--- src/rtl/poly_pointwise_mont_ctrl.sv ---
// rtl/poly_pointwise_mont_ctrl.sv - coefficient-wise Montgomery multiply sequencer (ML-KEM)
//
// Streams a[i], b[i] out of two sync-read RAMs, forms the signed 32-bit
// product, hands it to the external combinational Montgomery reducer and
// writes r[i] = a[i]*b[i]*2^-16 mod Q back to the result RAM.
// One coefficient per cycle; one job per accepted start pulse.
//
// Ports:
//   clk_i, rst_ni             clock, async active-low reset
//   start_i                   job request, sampled only while idle
//   busy_o, done_o            job in progress / one-cycle completion pulse
//   rd_en_o, rd_addr_o        shared read port for the A and B RAMs
//   a_data_i, b_data_i        RAM read data, one cycle after rd_en_o
//   red_z_o, red_res_i        product to the reducer / its reduced result
//   wr_en_o, wr_addr_o,
//   wr_data_o                 result RAM write port
module poly_pointwise_mont_ctrl #(
  parameter int N       = 256,
  parameter int COEFF_W = 16,
  parameter int ADDR_W  = 8
) (
  input  logic                      clk_i,
  input  logic                      rst_ni,
  input  logic                      start_i,
  output logic                      busy_o,
  output logic                      done_o,
  output logic                      rd_en_o,
  output logic [ADDR_W-1:0]         rd_addr_o,
  input  logic signed [COEFF_W-1:0] a_data_i,
  input  logic signed [COEFF_W-1:0] b_data_i,
  output logic signed [31:0]        red_z_o,
  input  logic signed [COEFF_W-1:0] red_res_i,
  output logic                      wr_en_o,
  output logic [ADDR_W-1:0]         wr_addr_o,
  output logic signed [COEFF_W-1:0] wr_data_o
);

  typedef enum logic [1:0] {
    IDLE  = 2'd0,
    RUN   = 2'd1,
    DRAIN = 2'd2,
    DONE  = 2'd3
  } state_t;

  localparam logic [ADDR_W-1:0] LAST_IDX = ADDR_W'(N - 1);

  state_t              state_q;
  logic                drain_cnt_q;
  logic                busy_q;
  logic                done_q;
  logic                rd_en_q;
  logic [ADDR_W-1:0]   rd_addr_q;

  // Two-stage valid/address shift: stage 1 = RAM data cycle, stage 2 = write cycle.
  logic                v1_q;
  logic [ADDR_W-1:0]   addr1_q;
  logic                wr_en_q;
  logic [ADDR_W-1:0]   wr_addr_q;
  logic signed [31:0]  prod_q;

  logic signed [31:0]  a_ext;
  logic signed [31:0]  b_ext;

  assign a_ext = {{(32-COEFF_W){a_data_i[COEFF_W-1]}}, a_data_i};
  assign b_ext = {{(32-COEFF_W){b_data_i[COEFF_W-1]}}, b_data_i};

  // Sequencer. rd_addr_q doubles as the element counter.
  always_ff @(posedge clk_i or negedge rst_ni) begin
    if (!rst_ni) begin
      state_q     <= IDLE;
      drain_cnt_q <= 1'b0;
      busy_q      <= 1'b0;
      done_q      <= 1'b0;
      rd_en_q     <= 1'b0;
      rd_addr_q   <= '0;
    end else begin
      case (state_q)
        IDLE: begin
          done_q <= 1'b0;
          if (start_i) begin
            state_q   <= RUN;
            busy_q    <= 1'b1;
            rd_en_q   <= 1'b1;
            rd_addr_q <= '0;
          end
        end
        RUN: begin
          if (rd_addr_q == LAST_IDX) begin
            state_q     <= DRAIN;
            rd_en_q     <= 1'b0;
            rd_addr_q   <= '0;
            drain_cnt_q <= 1'b0;
          end else begin
            rd_addr_q <= rd_addr_q + 1'b1;
          end
        end
        DRAIN: begin
          // Two cycles: last index is in the multiply stage, then in the write stage.
          if (drain_cnt_q) begin
            state_q <= DONE;
            done_q  <= 1'b1;
          end else begin
            drain_cnt_q <= 1'b1;
          end
        end
        DONE: begin
          // start_i is deliberately not looked at here; IDLE re-samples it.
          state_q <= IDLE;
          done_q  <= 1'b0;
          busy_q  <= 1'b0;
        end
        default: begin
          state_q <= IDLE;
          busy_q  <= 1'b0;
          done_q  <= 1'b0;
          rd_en_q <= 1'b0;
        end
      endcase
    end
  end

  // Datapath pipeline. prod_q only loads on valid data so red_z_o holds when idle.
  always_ff @(posedge clk_i or negedge rst_ni) begin
    if (!rst_ni) begin
      v1_q      <= 1'b0;
      addr1_q   <= '0;
      wr_en_q   <= 1'b0;
      wr_addr_q <= '0;
      prod_q    <= '0;
    end else begin
      v1_q      <= rd_en_q;
      addr1_q   <= rd_addr_q;
      wr_en_q   <= v1_q;
      wr_addr_q <= addr1_q;
      if (v1_q) begin
        prod_q <= a_ext * b_ext;
      end
    end
  end

  assign busy_o    = busy_q;
  assign done_o    = done_q;
  assign rd_en_o   = rd_en_q;
  assign rd_addr_o = rd_addr_q;
  assign red_z_o   = prod_q;
  assign wr_en_o   = wr_en_q;
  assign wr_addr_o = wr_addr_q;
  assign wr_data_o = red_res_i;

endmodule
--- config.mk ---
export PLATFORM = ihp-sg13g2
export DESIGN_NAME = poly_pointwise_mont_ctrl
export DESIGN_NICKNAME = d
export VERILOG_FILES = /design/src/rtl/poly_pointwise_mont_ctrl.sv
export SDC_FILE = /design/constraint.sdc
export NUM_CORES = 1
export LEC_CHECK = 0
export CORE_MARGIN = 22
export CORE_UTILIZATION = 65
export DETAILED_ROUTE_END_ITERATION = 8
export DONT_BUFFER_PORTS = 1
export GPL_TIMING_DRIVEN = 1
export PLACE_DENSITY = 0.9
export SETUP_SLACK_MARGIN = 0.05
export SYNTH_ARGS = -nofsm -noshare
export SYNTH_HDL_FRONTEND = slang
export SYNTH_SLANG_ARGS = --single-unit
--- constraint.sdc ---
create_clock -name clk_i -period 6.68 [get_ports clk_i]
set_clock_uncertainty 0.05 [all_clocks]
set_input_delay 0.334 -clock clk_i [delete_from_list [all_inputs] [get_ports clk_i]]
set_output_delay 0.334 -clock clk_i [all_outputs]
set_load 0.005 [all_outputs]
Word level (Yosys, flattened, before mapping)
Cells that the tools add are included.
Widths: inputs -> output; s select.
{"block": "word_totals", "reg_bits": 64, "input_bits": 51, "out_inout_bits": 68}
{"block": "op_classes", "addsub": 1, "multipliers": 1, "eq_ne": 7, "n_mux": 14, "n_reduce_logical": 12}
{"op": "$mul 16x16->32", "count": 1}
{"op": "$mux 8", "count": 2}
{"op": "$pmux 8 s2", "count": 1}
{"op": "$add 8x1->8 const B", "count": 1}
{"op": "$eq 8x8->1 const B", "count": 1}
{"op": "$pmux 1 s2", "count": 4}
{"op": "$pmux 2 s4", "count": 1}
{"op": "$reduce_and 2->1", "count": 4}
{"op": "$reduce_bool 2->1", "count": 4}
{"op": "$mux 2", "count": 3}
{"op": "$ne 2x2->1 const B", "count": 3}
{"op": "$reduce_and 3->1", "count": 2}
{"op": "$eq 2x2->1 const B", "count": 2}
{"op": "$mux 1", "count": 3}
{"op": "$eq 2x1->1 const B", "count": 1}
{"op": "$logic_not 2->1", "count": 1}
{"op": "$reduce_or 2->1", "count": 1}

Logic depth before layout (Yosys ltp)
Gate-level depths: netlist of the first run.
{"block": "logic_depth", "word_depth": 4, "mapped_depth": 38, "ltp_nobuf": 28}

Worst setup path before layout of the first run
No wires, ideal clock.
{"block": "synth_timing", "path_kind": "input -> register", "from": "input a_data_i[4]", "to": "register prod_q[31], in the netlist red_z_o[31]", "arrival_time_ps": 4104, "required_ps": 6508, "setup_slack_ps": 2404, "cell_stages": 34, "n_path_buf": 6, "cell_sequence": "buf_2 -> buf_8 -> buf_8 -> buf_4 -> a22oi_1 -> o21ai_1 -> xnor2_1 -> xnor2_1 -> xnor2_1 -> xnor2_1 -> xor2_1 -> xnor2_1 -> a21oi_1 -> a221oi_1 -> xor2_1 -> mux2_1 -> nand2_1 -> o21ai_1 -> o21ai_1 -> a221oi_1 -> buf_4 -> nor3_2 -> o21ai_1 -> a221oi_1 -> o21ai_1 -> a21o_1 -> a22oi_1 -> a21oi_2 -> o21ai_1 -> buf_4 -> a21o_1 -> a21oi_2 -> xnor2_1 -> mux2_1"}
{"block": "synth_via", "elab_chain_len": 1}
{"element": "start: declaration", "line_no": "29", "text": "input logic signed [COEFF_W-1:0] a_data_i,"}
{"element": "$mul 16x16->32", "line_no": "136", "text": "prod_q <= a_ext * b_ext;"}
{"element": "end signal: assignment", "line_no": "136"}
{"element": "end: declaration", "line_no": "59", "text": "logic signed [31:0] prod_q;"}
No other way between the ends.
A chain may end at the register's enable or synchronous reset.

Worst setup path after layout of the first run
{"block": "layout_timing", "from": "input b_data_i[2]", "to": "register prod_q[30], in the netlist red_z_o[30]"}
{"block": "layout_via", "elab_chain_len": 1}
{"element": "start: declaration", "line_no": "30", "text": "input logic signed [COEFF_W-1:0] b_data_i,"}
{"element": "$mul 16x16->32", "line_no": "136"}
No other way between the ends.

==> results of run 1 <==
==> worst max-delay path by stage <==
stage,slack [ps],start,to
floorplan,2400,a_data_i[4],red_z_o[31]
global placement,2010,b_data_i[2],red_z_o[30]
detailed placement,1840,b_data_i[2],red_z_o[30]
CTS,2140,b_data_i[2],red_z_o[30]
global route,1650,b_data_i[2],red_z_o[30]
finish,2060,b_data_i[2],red_z_o[30]
==> per-stage QoR <==
stage               area, sq um  util [%]  setup slack, ps
floorplan                 28650         -             2404
global placement          26490     60.74             2006
detailed placement        26490     60.74             1836
CTS                       27240     62.46             2143
global route              27240     62.46             1645
finish                    27240     62.46             2059
==> synth_stat cells, drive strengths merged <==
| library cell | instances |
|---|---|
| nor2 | 182 |
| and3 | 10 |
| a21oi | 165 |
| o21ai | 258 |
| xor2 | 153 |
| a221oi | 32 |
| nor2b | 29 |
| and4 | 9 |
| nand2 | 407 |
| nand3 | 44 |
| nor3 | 39 |
| or4 | 2 |
| nor4 | 16 |
| nand3b | 8 |
| and2 | 76 |
| or3 | 16 |
| buf | 247 |
| nand4 | 46 |
| a22oi | 72 |
| nand2b | 55 |
| mux2 | 34 |
| inv | 80 |
| or2 | 67 |
| a21o | 61 |
| xnor2 | 389 |
| dfrbpq | 64 |
==> per-layer routing <==
metal	vias up	wire, um	GRT usage, %
Metal2	7399	29620	31.23
Metal3	918	24570	17.34
Metal1	8063	-	-
Metal4	11	5229	0.3243
Metal5	-	80	0
==> registers in the layout (all words and copies together), names as in the netlist <==
name         flops
state_q          2
v1_q             1
drain_cnt_q      1
wr_addr_o        8
addr1_q          8
rd_en_o          1
busy_o           1
red_z_o         32
rd_addr_o        8
wr_en_o          1
done_o           1
==> cell families after synthesis <==
kind of cell,after synthesis
muxes,34
xor gates and xnor gates,542
buffers and inverters,327
and+or+nand+nor,1006
AOI/OAI and AO/OA,588
DFF,64
==> worst reg2reg max path, delay by kind of cell (launching register included) <==
kind	cells	stage delay [ps]
simple gates	3	580
compound gates	3	330
flops	1	270
buf+inv	1	60
==> final cells by class <==
class	instances	share of cell area (%)
Clock buffer	17	2.751
Inverter	80	1.599
Multi-Input combinational cell	2170	83.47
Sequential cell	64	11.51
Timing Repair Buffer	25	0.6661
==> summary.md, run 1 <==
After global routing the overflow that remains totals 0. In this run the tightest slew margin relative to its limit is 81.56%. For the number of standard cells in the layout, taps in and fillers out, the log shows 2356. At the worst endpoint, the arrival time is 4750 ps. The beginning of the worst register-to-register path is rd_addr_o[0]. The number of global-route vias before repair came out at 14680.

Clock edge transition at the registers on the reported setup and hold paths: 30 ps. The family with the most delay on the worst path is compound AO/OA/AOI/OAI gates. The H-tree was split into 4 levels.

For this design, the slowest cell found on the critical path is xor2_1. At the pin with the least slew margin, the transition time is 462.5 ps. The fraction of layout cells with a size suffix above 1 is 1.061%. The flow ran to the end, but the final reports show violations. The run gives 1 as the Yosys warning count. Post-CTS timing repair inserted 0 buffers for setup.

For this run, the top clock speed supported by timing is 216.4 MHz. 119 I/O pins were placed. The top cell types in the final layout, fill and taps aside, are nand2_1, xnor2_1, o21ai_1.

The mean post-synth cell area was 11.19 sq um. Adding up every negative setup slack in the final design gives 0 ps. After detailed routing, the average wire length per cell comes to 25.26 um.

The number of cells on the worst reg-to-reg path was 7; the fraction of synthesized cell area taken by the top area cell type was 19.71%. The worst hold slack across all endpoints came out at 85.14 ps. In this run the remaining antenna-violating nets after routing total 0.

In this run the horizontal extent of the chip is 254.0 um. For the area of combinational cells with multiple inputs, the log shows 0.02274 sq mm. The core region is 0.04361 sq mm. Setup violations remaining at the end of the flow were counted as 0. Counting every instance in the synthesized netlist gives 2561. In this run the number of cells on the critical path is 28. The detailed-route vias per instance came out at 6.957.

Data on the critical path is required at its endpoint by 6810 ps. Summing the areas of all compound-gate instances in the mapped netlist gives 20.52% of the synthesized area. For the number of antenna violations at the first check in global routing, the log shows 0. The setup slack of the worst register-to-register path is 5260 ps. The final layout contains 2409 nets.

The number of fill cells in the layout is 2411, and the total placed cells including tap cells is 2339. The hold violation count in the final report is 0. For this run, design rule violations remaining after detail routing come to 0. The first global-routing pass estimated 93780 um of wire. Max-cap violations in this run came to 0. The die covers 0.06450 sq mm. Measured against the total synthesized area, the mux share comes to 2.153%.

For the worst-skew pair, the clock arrives at the later sink with an insertion delay of 300 ps. The root buffer selected by CTS was buf_8. STA classifies the critical path startpoint as a primary input. The register area share after synthesis was 10.94%; the cts-stage hold buffer count was 0. The library cell used most frequently in the layout, excluding fill and tap cells, is nand2_1. For the number of max-fanout violations in the final report, the log shows 1.

STA classifies the critical path endpoint as a flip-flop. The worst setup path is of the primary input to flip-flop kind. The cell with the most instances on the worst path was o21ai_1. The critical path contains buffers and inverters numbering 0 combined. The floorplan has 55 rows.

By area, the combinational part of the netlist is dominated by simple AND/OR/NAND/NOR gates. From bottom edge to top edge, the die measures 254.0 um. For this block, the initial DRC count from the detailed router was 1259. Stage delay of the slowest cell on the critical path: 290 ps.

From synthesis to final layout, the design area changed by -4.939%. The initial core utilization is 65.71%. Of all nets on the critical path, the largest fanout is 43. Summing the areas of all xor and xnor instances in the mapped netlist gives 27.46% of the synthesized area. Worst flop-to-flop path endpoint: drain_cnt_q. In this run, synthesis produced a sequential element count of 64.

The checks that failed: max-fanout violations. The run gives 17 as the number of buffers added by the clock tree synthesis step. Entering global routing, the biggest net connects 65 pins. The logs give 0 for the final number of max-transition violations and 16390 for the total number of vias. The design received a total of 0 well taps at floorplan. Summed over all instances, the cell type with the most area after synthesis is xnor2_1. The synthesized netlist devotes 29.22% of its cell area to simple gates.

Sorting the synthesized cells by area gives the leading types as xnor2_1, dfrbpq_1, nand2_1. The cell area after synthesis is 0.02865 sq mm, and the number of iterations in the first detailed-routing pass is 5. 0 antenna diodes ended up in the layout. The half-perimeter wire length of the detailed placement result was 45880 um.

The minimum period implied by the final worst setup slack was 4621 ps. Setup repair after global routing left no endpoint under its margin. After clock tree synthesis, the repair step resized 0 gates.

The count of input and output buffers works out to 0. Routability-driven placement finished with a final weighted congestion of 0.5211. The footprint of the flip-flops and latches is 0.003135 sq mm, and the number of buffers between clock root and the deepest sink is 2. The routed design has 59500 um of wire.

The number of distinct library cells after synthesis came out at 34. TritonCTS built the clock tree. The total routing resource utilization after global routing is 11.83%. The worst min-delay path category was primary input to asynchronous set/reset pin.

For the number of nets produced by synthesis, the log shows 2612. Clock tree synthesis found a total of 64 sinks. Of the available clock period, the critical path in the final layout requires 69.18%.
Power of run 1 is not shown: default switching activity piles up to over one toggle a cycle in this logic, so the estimate is an artifact.
==> inputs of run 2 (changes only) <==
==> constraint.sdc (replaced) <==
create_clock -name clk_i -period 4.6 [get_ports clk_i]
set_clock_uncertainty 0.05 [all_clocks]
set_input_delay 0.23 -clock clk_i [delete_from_list [all_inputs] [get_ports clk_i]]
set_output_delay 0.23 -clock clk_i [all_outputs]
set_load 0.005 [all_outputs]
==> run 2 against run 1 <==
Net effect: the run still ends with max-fanout violations unresolved; register-to-register slack got worse by 2100 ps; via count rose by 1.9%; critical path depth rose by 2; cell count rose by 2.8%; core utilization rose by 1.3 points; worst setup slack got worse by 1800 ps; critical path type unchanged.
==> summary.md, run 2 (synthesis results as in run 1) <==
The stage delay of the slowest cell on the critical path came out at 290 ps (about the same). The number of iterations in the first detailed-routing pass is 7 (+2). The tools report the maximum number of pins on one net before global-route repair as 44 (-32%). The flow ran to the end, but the final reports show violations. The run gives 0 (unchanged) as the final number of max-transition violations. The library cell used most frequently in the layout, excluding fill and tap cells, is nand2_1. The clock edge transition at the registers on the reported setup and hold paths works out to 30 ps (about the same). Number of levels the H-tree was split into: 4 (unchanged).

The tools report the number of max-fanout violations in the final report as 2 (+1). The detailed-route vias per instance is 6.899 (-0.83%), and the biggest fanout along the worst timing path is 27 (-37%). Share of the core filled with cells: 63.75% (+1.3 points).

Number of nets in the layout: 2474 (+2.7%). The first-iteration detailed-routing DRC count was 1354 (+7.5%); the die extent in y was 254.0 um (unchanged). The slowest stage of the critical path is the a221oi_1 cell.

For the total routing resource utilization after global routing, the log shows 12.08% (+0.25 points). In the layout the commonest cells are nand2_1, xnor2_1, o21ai_1. The weighted congestion at the end of routability-driven global placement is 0.5171 (-0.77%), and the fraction of layout cells with a size suffix above 1 is 1.487% (+0.43 points). For the data required time at the worst endpoint, the log shows 4730 ps (-2080 ps).

TritonCTS built the clock tree. The final reports fail on max-fanout violations. The number of nets with antenna violations after detailed routing is 0 (unchanged), and the initial core utilization is 65.71% (unchanged). The die area was 0.06450 sq mm (unchanged). Based on the critical path, the design can be clocked at up to 231.2 MHz. The logs give 96000 um (+2.4%) for the first-pass GRT wire length and 0 (unchanged) for the hold violation count in the final report.

The relative slew slack is 81.55% (about the same). The insertion delay of the later-clocked pin in the worst-skew pair came out at 300 ps (about the same). The max-capacitance violation count came out at 0 (unchanged). The final critical-path share of the clock period was 94.02%. Number of antenna violations at the first check in global routing: 0 (unchanged). From synthesis to final layout, the design area changed by -2.982%. The flip-flop count of the largest register after layout works out to 32 (unchanged). The count of input and output buffers is 0 (unchanged), and the total number of vias is 16700 (+1.9%). Worst min-delay path category: primary input to flip-flop.

The run gives 2367 (-1.8%) as the number of fill cells in the layout. For the endpoint arrival time on the critical path, the log shows 4460 ps (-290 ps). After layout, the minimum clock period comes to 4325 ps.

The antenna diode instance count came out at 0 (unchanged). STA classifies the critical path endpoint as a flip-flop. The per-cell routed wire length was 25.28 um (+0.11%). The type of the worst setup path is primary input to flip-flop. For the setup-violating endpoint count in the final report, the log shows 0 (unchanged). The startpoint type of the worst setup path was a primary input. Transition time at the pin with the least slew margin: 462.7 ps (+0.2139 ps). The run gives 64 (unchanged) as the number of clock sinks. The run gives 0 (unchanged) as the remaining routing DRC violations. The horizontal die dimension was 254.0 um (unchanged). The total core area is 0.04361 sq mm (unchanged), and the number of tap instances is 0 (unchanged). Total congestion overflow after global routing: 0 (unchanged). The top-level port count was 119 (unchanged); the number of global-route vias before repair was 15010 (+2.2%). For the number of buffers between clock root and the deepest sink, the log shows 2 (unchanged).

The logs give 45910 um (about the same) for the half-perimeter wire length of the detailed placement result and 17 (unchanged) for the number of buffers added by the clock tree synthesis step. CTS placed an instance of buf_8 at the clock tree root. Aggregate routed wire length: 61210 um (+2.9%). The site row count is 55 (unchanged).
[run 2: worst paths after layout]
kind / endpoint / start / cells past startpoint / slack, ps
worst max register to register: drain_cnt_q / rd_addr_o[0] / 7 / 3170
min in group asynchronous: busy_o / rst_ni / 1 / 390
worst min register to register: wr_addr_o[4] / addr1_q[4] / 0 / 140
worst min-delay path: red_z_o[0] / a_data_i[0] / 2 / 20
max in group asynchronous: addr1_q[1] / rst_ni / 5 / 3060
worst max-delay path: red_z_o[30] / b_data_i[5] / 30 / 280
[run 2: worst max-delay path, delay by kind of cell]
kind | cells | cell delay [ps]
muxes | 1 | 100
buffers and inverters | 3 | 320
and+or+nand+nor | 4 | 470
AOI/OAI and AO/OA | 15 | 2000
xor gates and xnor gates | 7 | 1330
[run 2: what timing repair did]
item	in CTS	in global routing
endpoints found under the hold margin	42	8
hold buffers	3	2
endpoints found under the setup margin	0	4
setup buffers	0	32
resized for setup	0	4
[run 2: per-layer routing]
layer   vias up  routed length, um  global-route usage [%]
Metal1     8202                  -                       -
Metal2     7423              29700                   31.26
Metal3     1060              25390                   17.97
Metal4       18               5998                  0.6215
Metal5        -                131                       0
[run 2: layout make-up]
cell class                 instances  area (sq um)  share of cell area, %
clock buffer                      17         749.3                  2.695
multi-input combinational       2170         22770                  81.90
inverter                          80         435.5                  1.566
timing repair buffer              90         711.2                  2.558
sequential                        64          3135                  11.28
[run 2: metrics by stage]
| step | hold WS [ps] | setup TNS (ps) | setup WS (ps) | instance area, sq um | instances |
|---|---|---|---|---|---|
| floorplan | 133.6 | 0 | 428.0 | 28650 | 2561 |
| global placement | 134.3 | 0 | 162.5 | 26650 | 2361 |
| detailed placement | 134.2 | -142.1 | -77.58 | 26650 | 2361 |
| CTS | 0.09259 | 0 | 262.5 | 27450 | 2381 |
| global route | 30.35 | -0.8793 | -0.8793 | 27800 | 2421 |
| finish | 15.31 | 0 | 275.1 | 27800 | 2421 |
Power of run 2 is left out for the same reason.
==> inputs of run 3 (changes only) <==
--- a/config.mk
+++ b/config.mk
@@ -5,12 +5,13 @@
 export SDC_FILE = /design/constraint.sdc
 export NUM_CORES = 1
 export LEC_CHECK = 0
-export CORE_MARGIN = 22
+export ABC_CLOCK_PERIOD_IN_PS = 4600
+export CORE_MARGIN = 20
 export CORE_UTILIZATION = 65
 export DETAILED_ROUTE_END_ITERATION = 8
 export DONT_BUFFER_PORTS = 1
 export GPL_TIMING_DRIVEN = 1
-export PLACE_DENSITY = 0.9
+export PLACE_DENSITY = 0.81
 export SETUP_SLACK_MARGIN = 0.05
 export SYNTH_ARGS = -nofsm -noshare
 export SYNTH_HDL_FRONTEND = slang
==> run 3 against run 2 <==
Net effect: the run ends with negative hold slack, max-fanout violations unresolved; non-clock buffer count rose by 36; wire length grew 2.6%; cell count rose by 1.5%; worst setup slack better by 1.3 ps; sequential share of layout area is 0.12 points lower; hold slack lost 18 ps; critical endpoint unchanged; via count is 0.35% lower; critical path depth up 4.
==> summary.md, run 3 (synthesis results as in run 1) <==
The number of levels the H-tree was split into was 4 (unchanged); the die extent in y was 250.0 um (-1.6%). The number of nets with antenna violations after detailed routing is 0 (unchanged). In this run the critical register-to-register path is captured at drain_cnt_q.

The total number of vias is 16650 (-0.35%). Among all stages on the critical path, the largest delay is contributed by o21ai_1. The logs give 0 (unchanged) for the final number of max-transition violations and 3 (+3) for the hold violation count in the final report. The area growth from synthesis to final layout works out to -1.931%.

The checks that failed: negative hold slack, max-fanout violations. The final total negative setup slack was 0 ps (unchanged); the number of standard cells in the layout, taps in and fillers out was 2457 (+1.5%). The final setup slack of the worst path was 276.4 ps (+1.265 ps). Leaving out fill and tap cells, the most frequent cell in the layout is nand2_1. The cell with the most instances on the worst path is o21ai_1.

The per-cell routed wire length is 25.56 um (+1.1%), and the clock edge transition at the registers on the reported setup and hold paths is 30 ps (about the same). The flow ran to the end, but the final reports show violations. The final critical-path share of the clock period works out to 93.99% (about the same).

TritonCTS built the clock tree. Setup slack of the worst register-to-register path: 3140 ps (-30 ps). In the layout the commonest cells are nand2_1, xnor2_1, o21ai_1.

The worst setup path is launched from a primary input. Minimum period implied by the final worst setup slack: 4324 ps (-1.265 ps). The tools report the maximum number of pins on one net before global-route repair as 44 (unchanged). The root buffer selected by CTS was buf_8. Fraction of layout cells with a size suffix above 1: 1.872% (+0.39 points). The first-iteration detailed-routing DRC count was 1421 (+4.9%); the half-perimeter wire length of the detailed placement result was 47630 um (+3.7%). The number of buffer and inverter instances along the worst setup path was 6 (+3).

The site row count was 54 (-1.8%). The run gives 14940 (-0.47%) as the number of global-route vias before repair. The count of input and output buffers is 0 (unchanged), and the number of cells on the worst reg-to-reg path is 7 (unchanged). For the setup-violating endpoint count in the final report, the log shows 0 (unchanged). For the total placed cells including tap cells, the log shows 2398 (+1.6%).

The run gives 0.06248 sq mm (-3.1%) as the die area. The weighted congestion at the end of routability-driven global placement is 0.5014 (-3.0%), and the transition time at the pin with the least slew margin is 426.6 ps (-36.05 ps). The number of tap instances was 0 (unchanged). The cell family contributing the most delay on the critical path is compound AO/OA/AOI/OAI gates. The logs give 0 (unchanged) for the remaining routing DRC violations and -2.426 ps (-17.73 ps) for the worst hold slack across all endpoints.

The logs give 0 (unchanged) for the total congestion overflow after global routing and 290 ps (about the same) for the insertion delay of the later-clocked pin in the worst-skew pair. The number of buffers added by the clock tree synthesis step was 17 (unchanged). The top-level port count was 119 (unchanged); the number of max-fanout violations in the final report was 1 (-1). The max-capacitance violation count was 0 (unchanged); the relative slew slack was 82.99% (+1.4 points). The critical path in this run is classified as primary input to flip-flop. The data required time at the worst endpoint is 4730 ps (about the same).

Fmax: 231.3 MHz (about the same). The run gives 0 (unchanged) as the number of antenna violations at the first check in global routing. Number of fill cells in the layout: 2355 (-0.51%).

The number of buffers between clock root and the deepest sink is 2 (unchanged). The stage delay of the slowest cell on the critical path is 210 ps (-80 ps), and the number of iterations in the first detailed-routing pass is 5 (-2). The aggregate routed wire length was 62800 um (+2.6%). The detailed-route vias per instance came out at 6.775 (-1.8%). The total routing resource utilization after global routing was 12.93% (+0.85 points); the number of nets in the layout was 2510 (+1.5%).

The horizontal die dimension is 250.0 um (-1.6%). The post-placement setup slack came out at 22.86 ps (+100.4 ps). The total core area is 0.04282 sq mm (-1.8%). The first-pass GRT wire length was 97010 um (+1.1%).

The tools report the beginning of the worst register-to-register path as rd_addr_o[0]. The number of clock sinks came out at 64 (unchanged). The worst min-delay path category was primary input to asynchronous set/reset pin.

For the endpoint arrival time on the critical path, the log shows 4460 ps (about the same). The flip-flop count of the largest register after layout was 32 (unchanged); the initial core utilization was 66.93% (+1.2 points). For the antenna diode instance count, the log shows 0 (unchanged). The biggest fanout along the worst timing path works out to 27 (unchanged). The tools report the element type at the critical path end as a flip-flop.
-- run 3: changes by cell type in the layout (fill, tap and decap cells not counted), sizes merged --
cell,change
buf,+38
dlygate4sd3,-2
-- run 3: how the worst max path moves through the flow --
stage                start     endpoint  slack [ps]  depth (start not counted)
2_1_floorplan  a_data_i[4]  red_z_o[31]         430                         34
3_3_place_gp   a_data_i[7]  red_z_o[30]         170                         30
3_5_place_dp   a_data_i[7]  red_z_o[30]          20                         30
4_1_cts        a_data_i[7]  red_z_o[30]         360                         30
5_1_grt        a_data_i[7]  red_z_o[31]        -120                         34
6_report       a_data_i[7]  red_z_o[30]         280                         34
-- run 3: final cells by class --
| class | count | area (sq um) | area share [%] |
|---|---|---|---|
| inverter | 80 | 435.5 | 1.550 |
| clock buffer | 17 | 749.3 | 2.667 |
| sequential | 64 | 3135 | 11.16 |
| multi-input combinational | 2170 | 22820 | 81.19 |
| timing repair buffer | 126 | 965.3 | 3.435 |
-- run 3: stage by stage --
step	cell area [sq um]	util (%)
after floorplan	28650	-
after global placement	26930	62.90
after detailed placement	26930	62.90
after CTS	27720	64.73
after global routing	28100	65.63
final	28100	65.63
-- run 3: metal layers --
metal / vias up / GRT usage (%) / wire length (um)
Metal5: - / 0 / 27
Metal3: 867 / 18.95 / 25990
Metal1: 8277 / - / -
Metal2: 7491 / 33.27 / 30810
Metal4: 10 / 1.163 / 5976
-- run 3: what timing repair did --
item | in CTS | in global routing
hold endpoints to repair | 41 | 4
hold buffers | 2 | 1
gates resized for setup | 0 | 11
setup buffers | 0 | 33
endpoints found under the setup margin | 0 | 4
Power of run 3 is left out for the same reason.
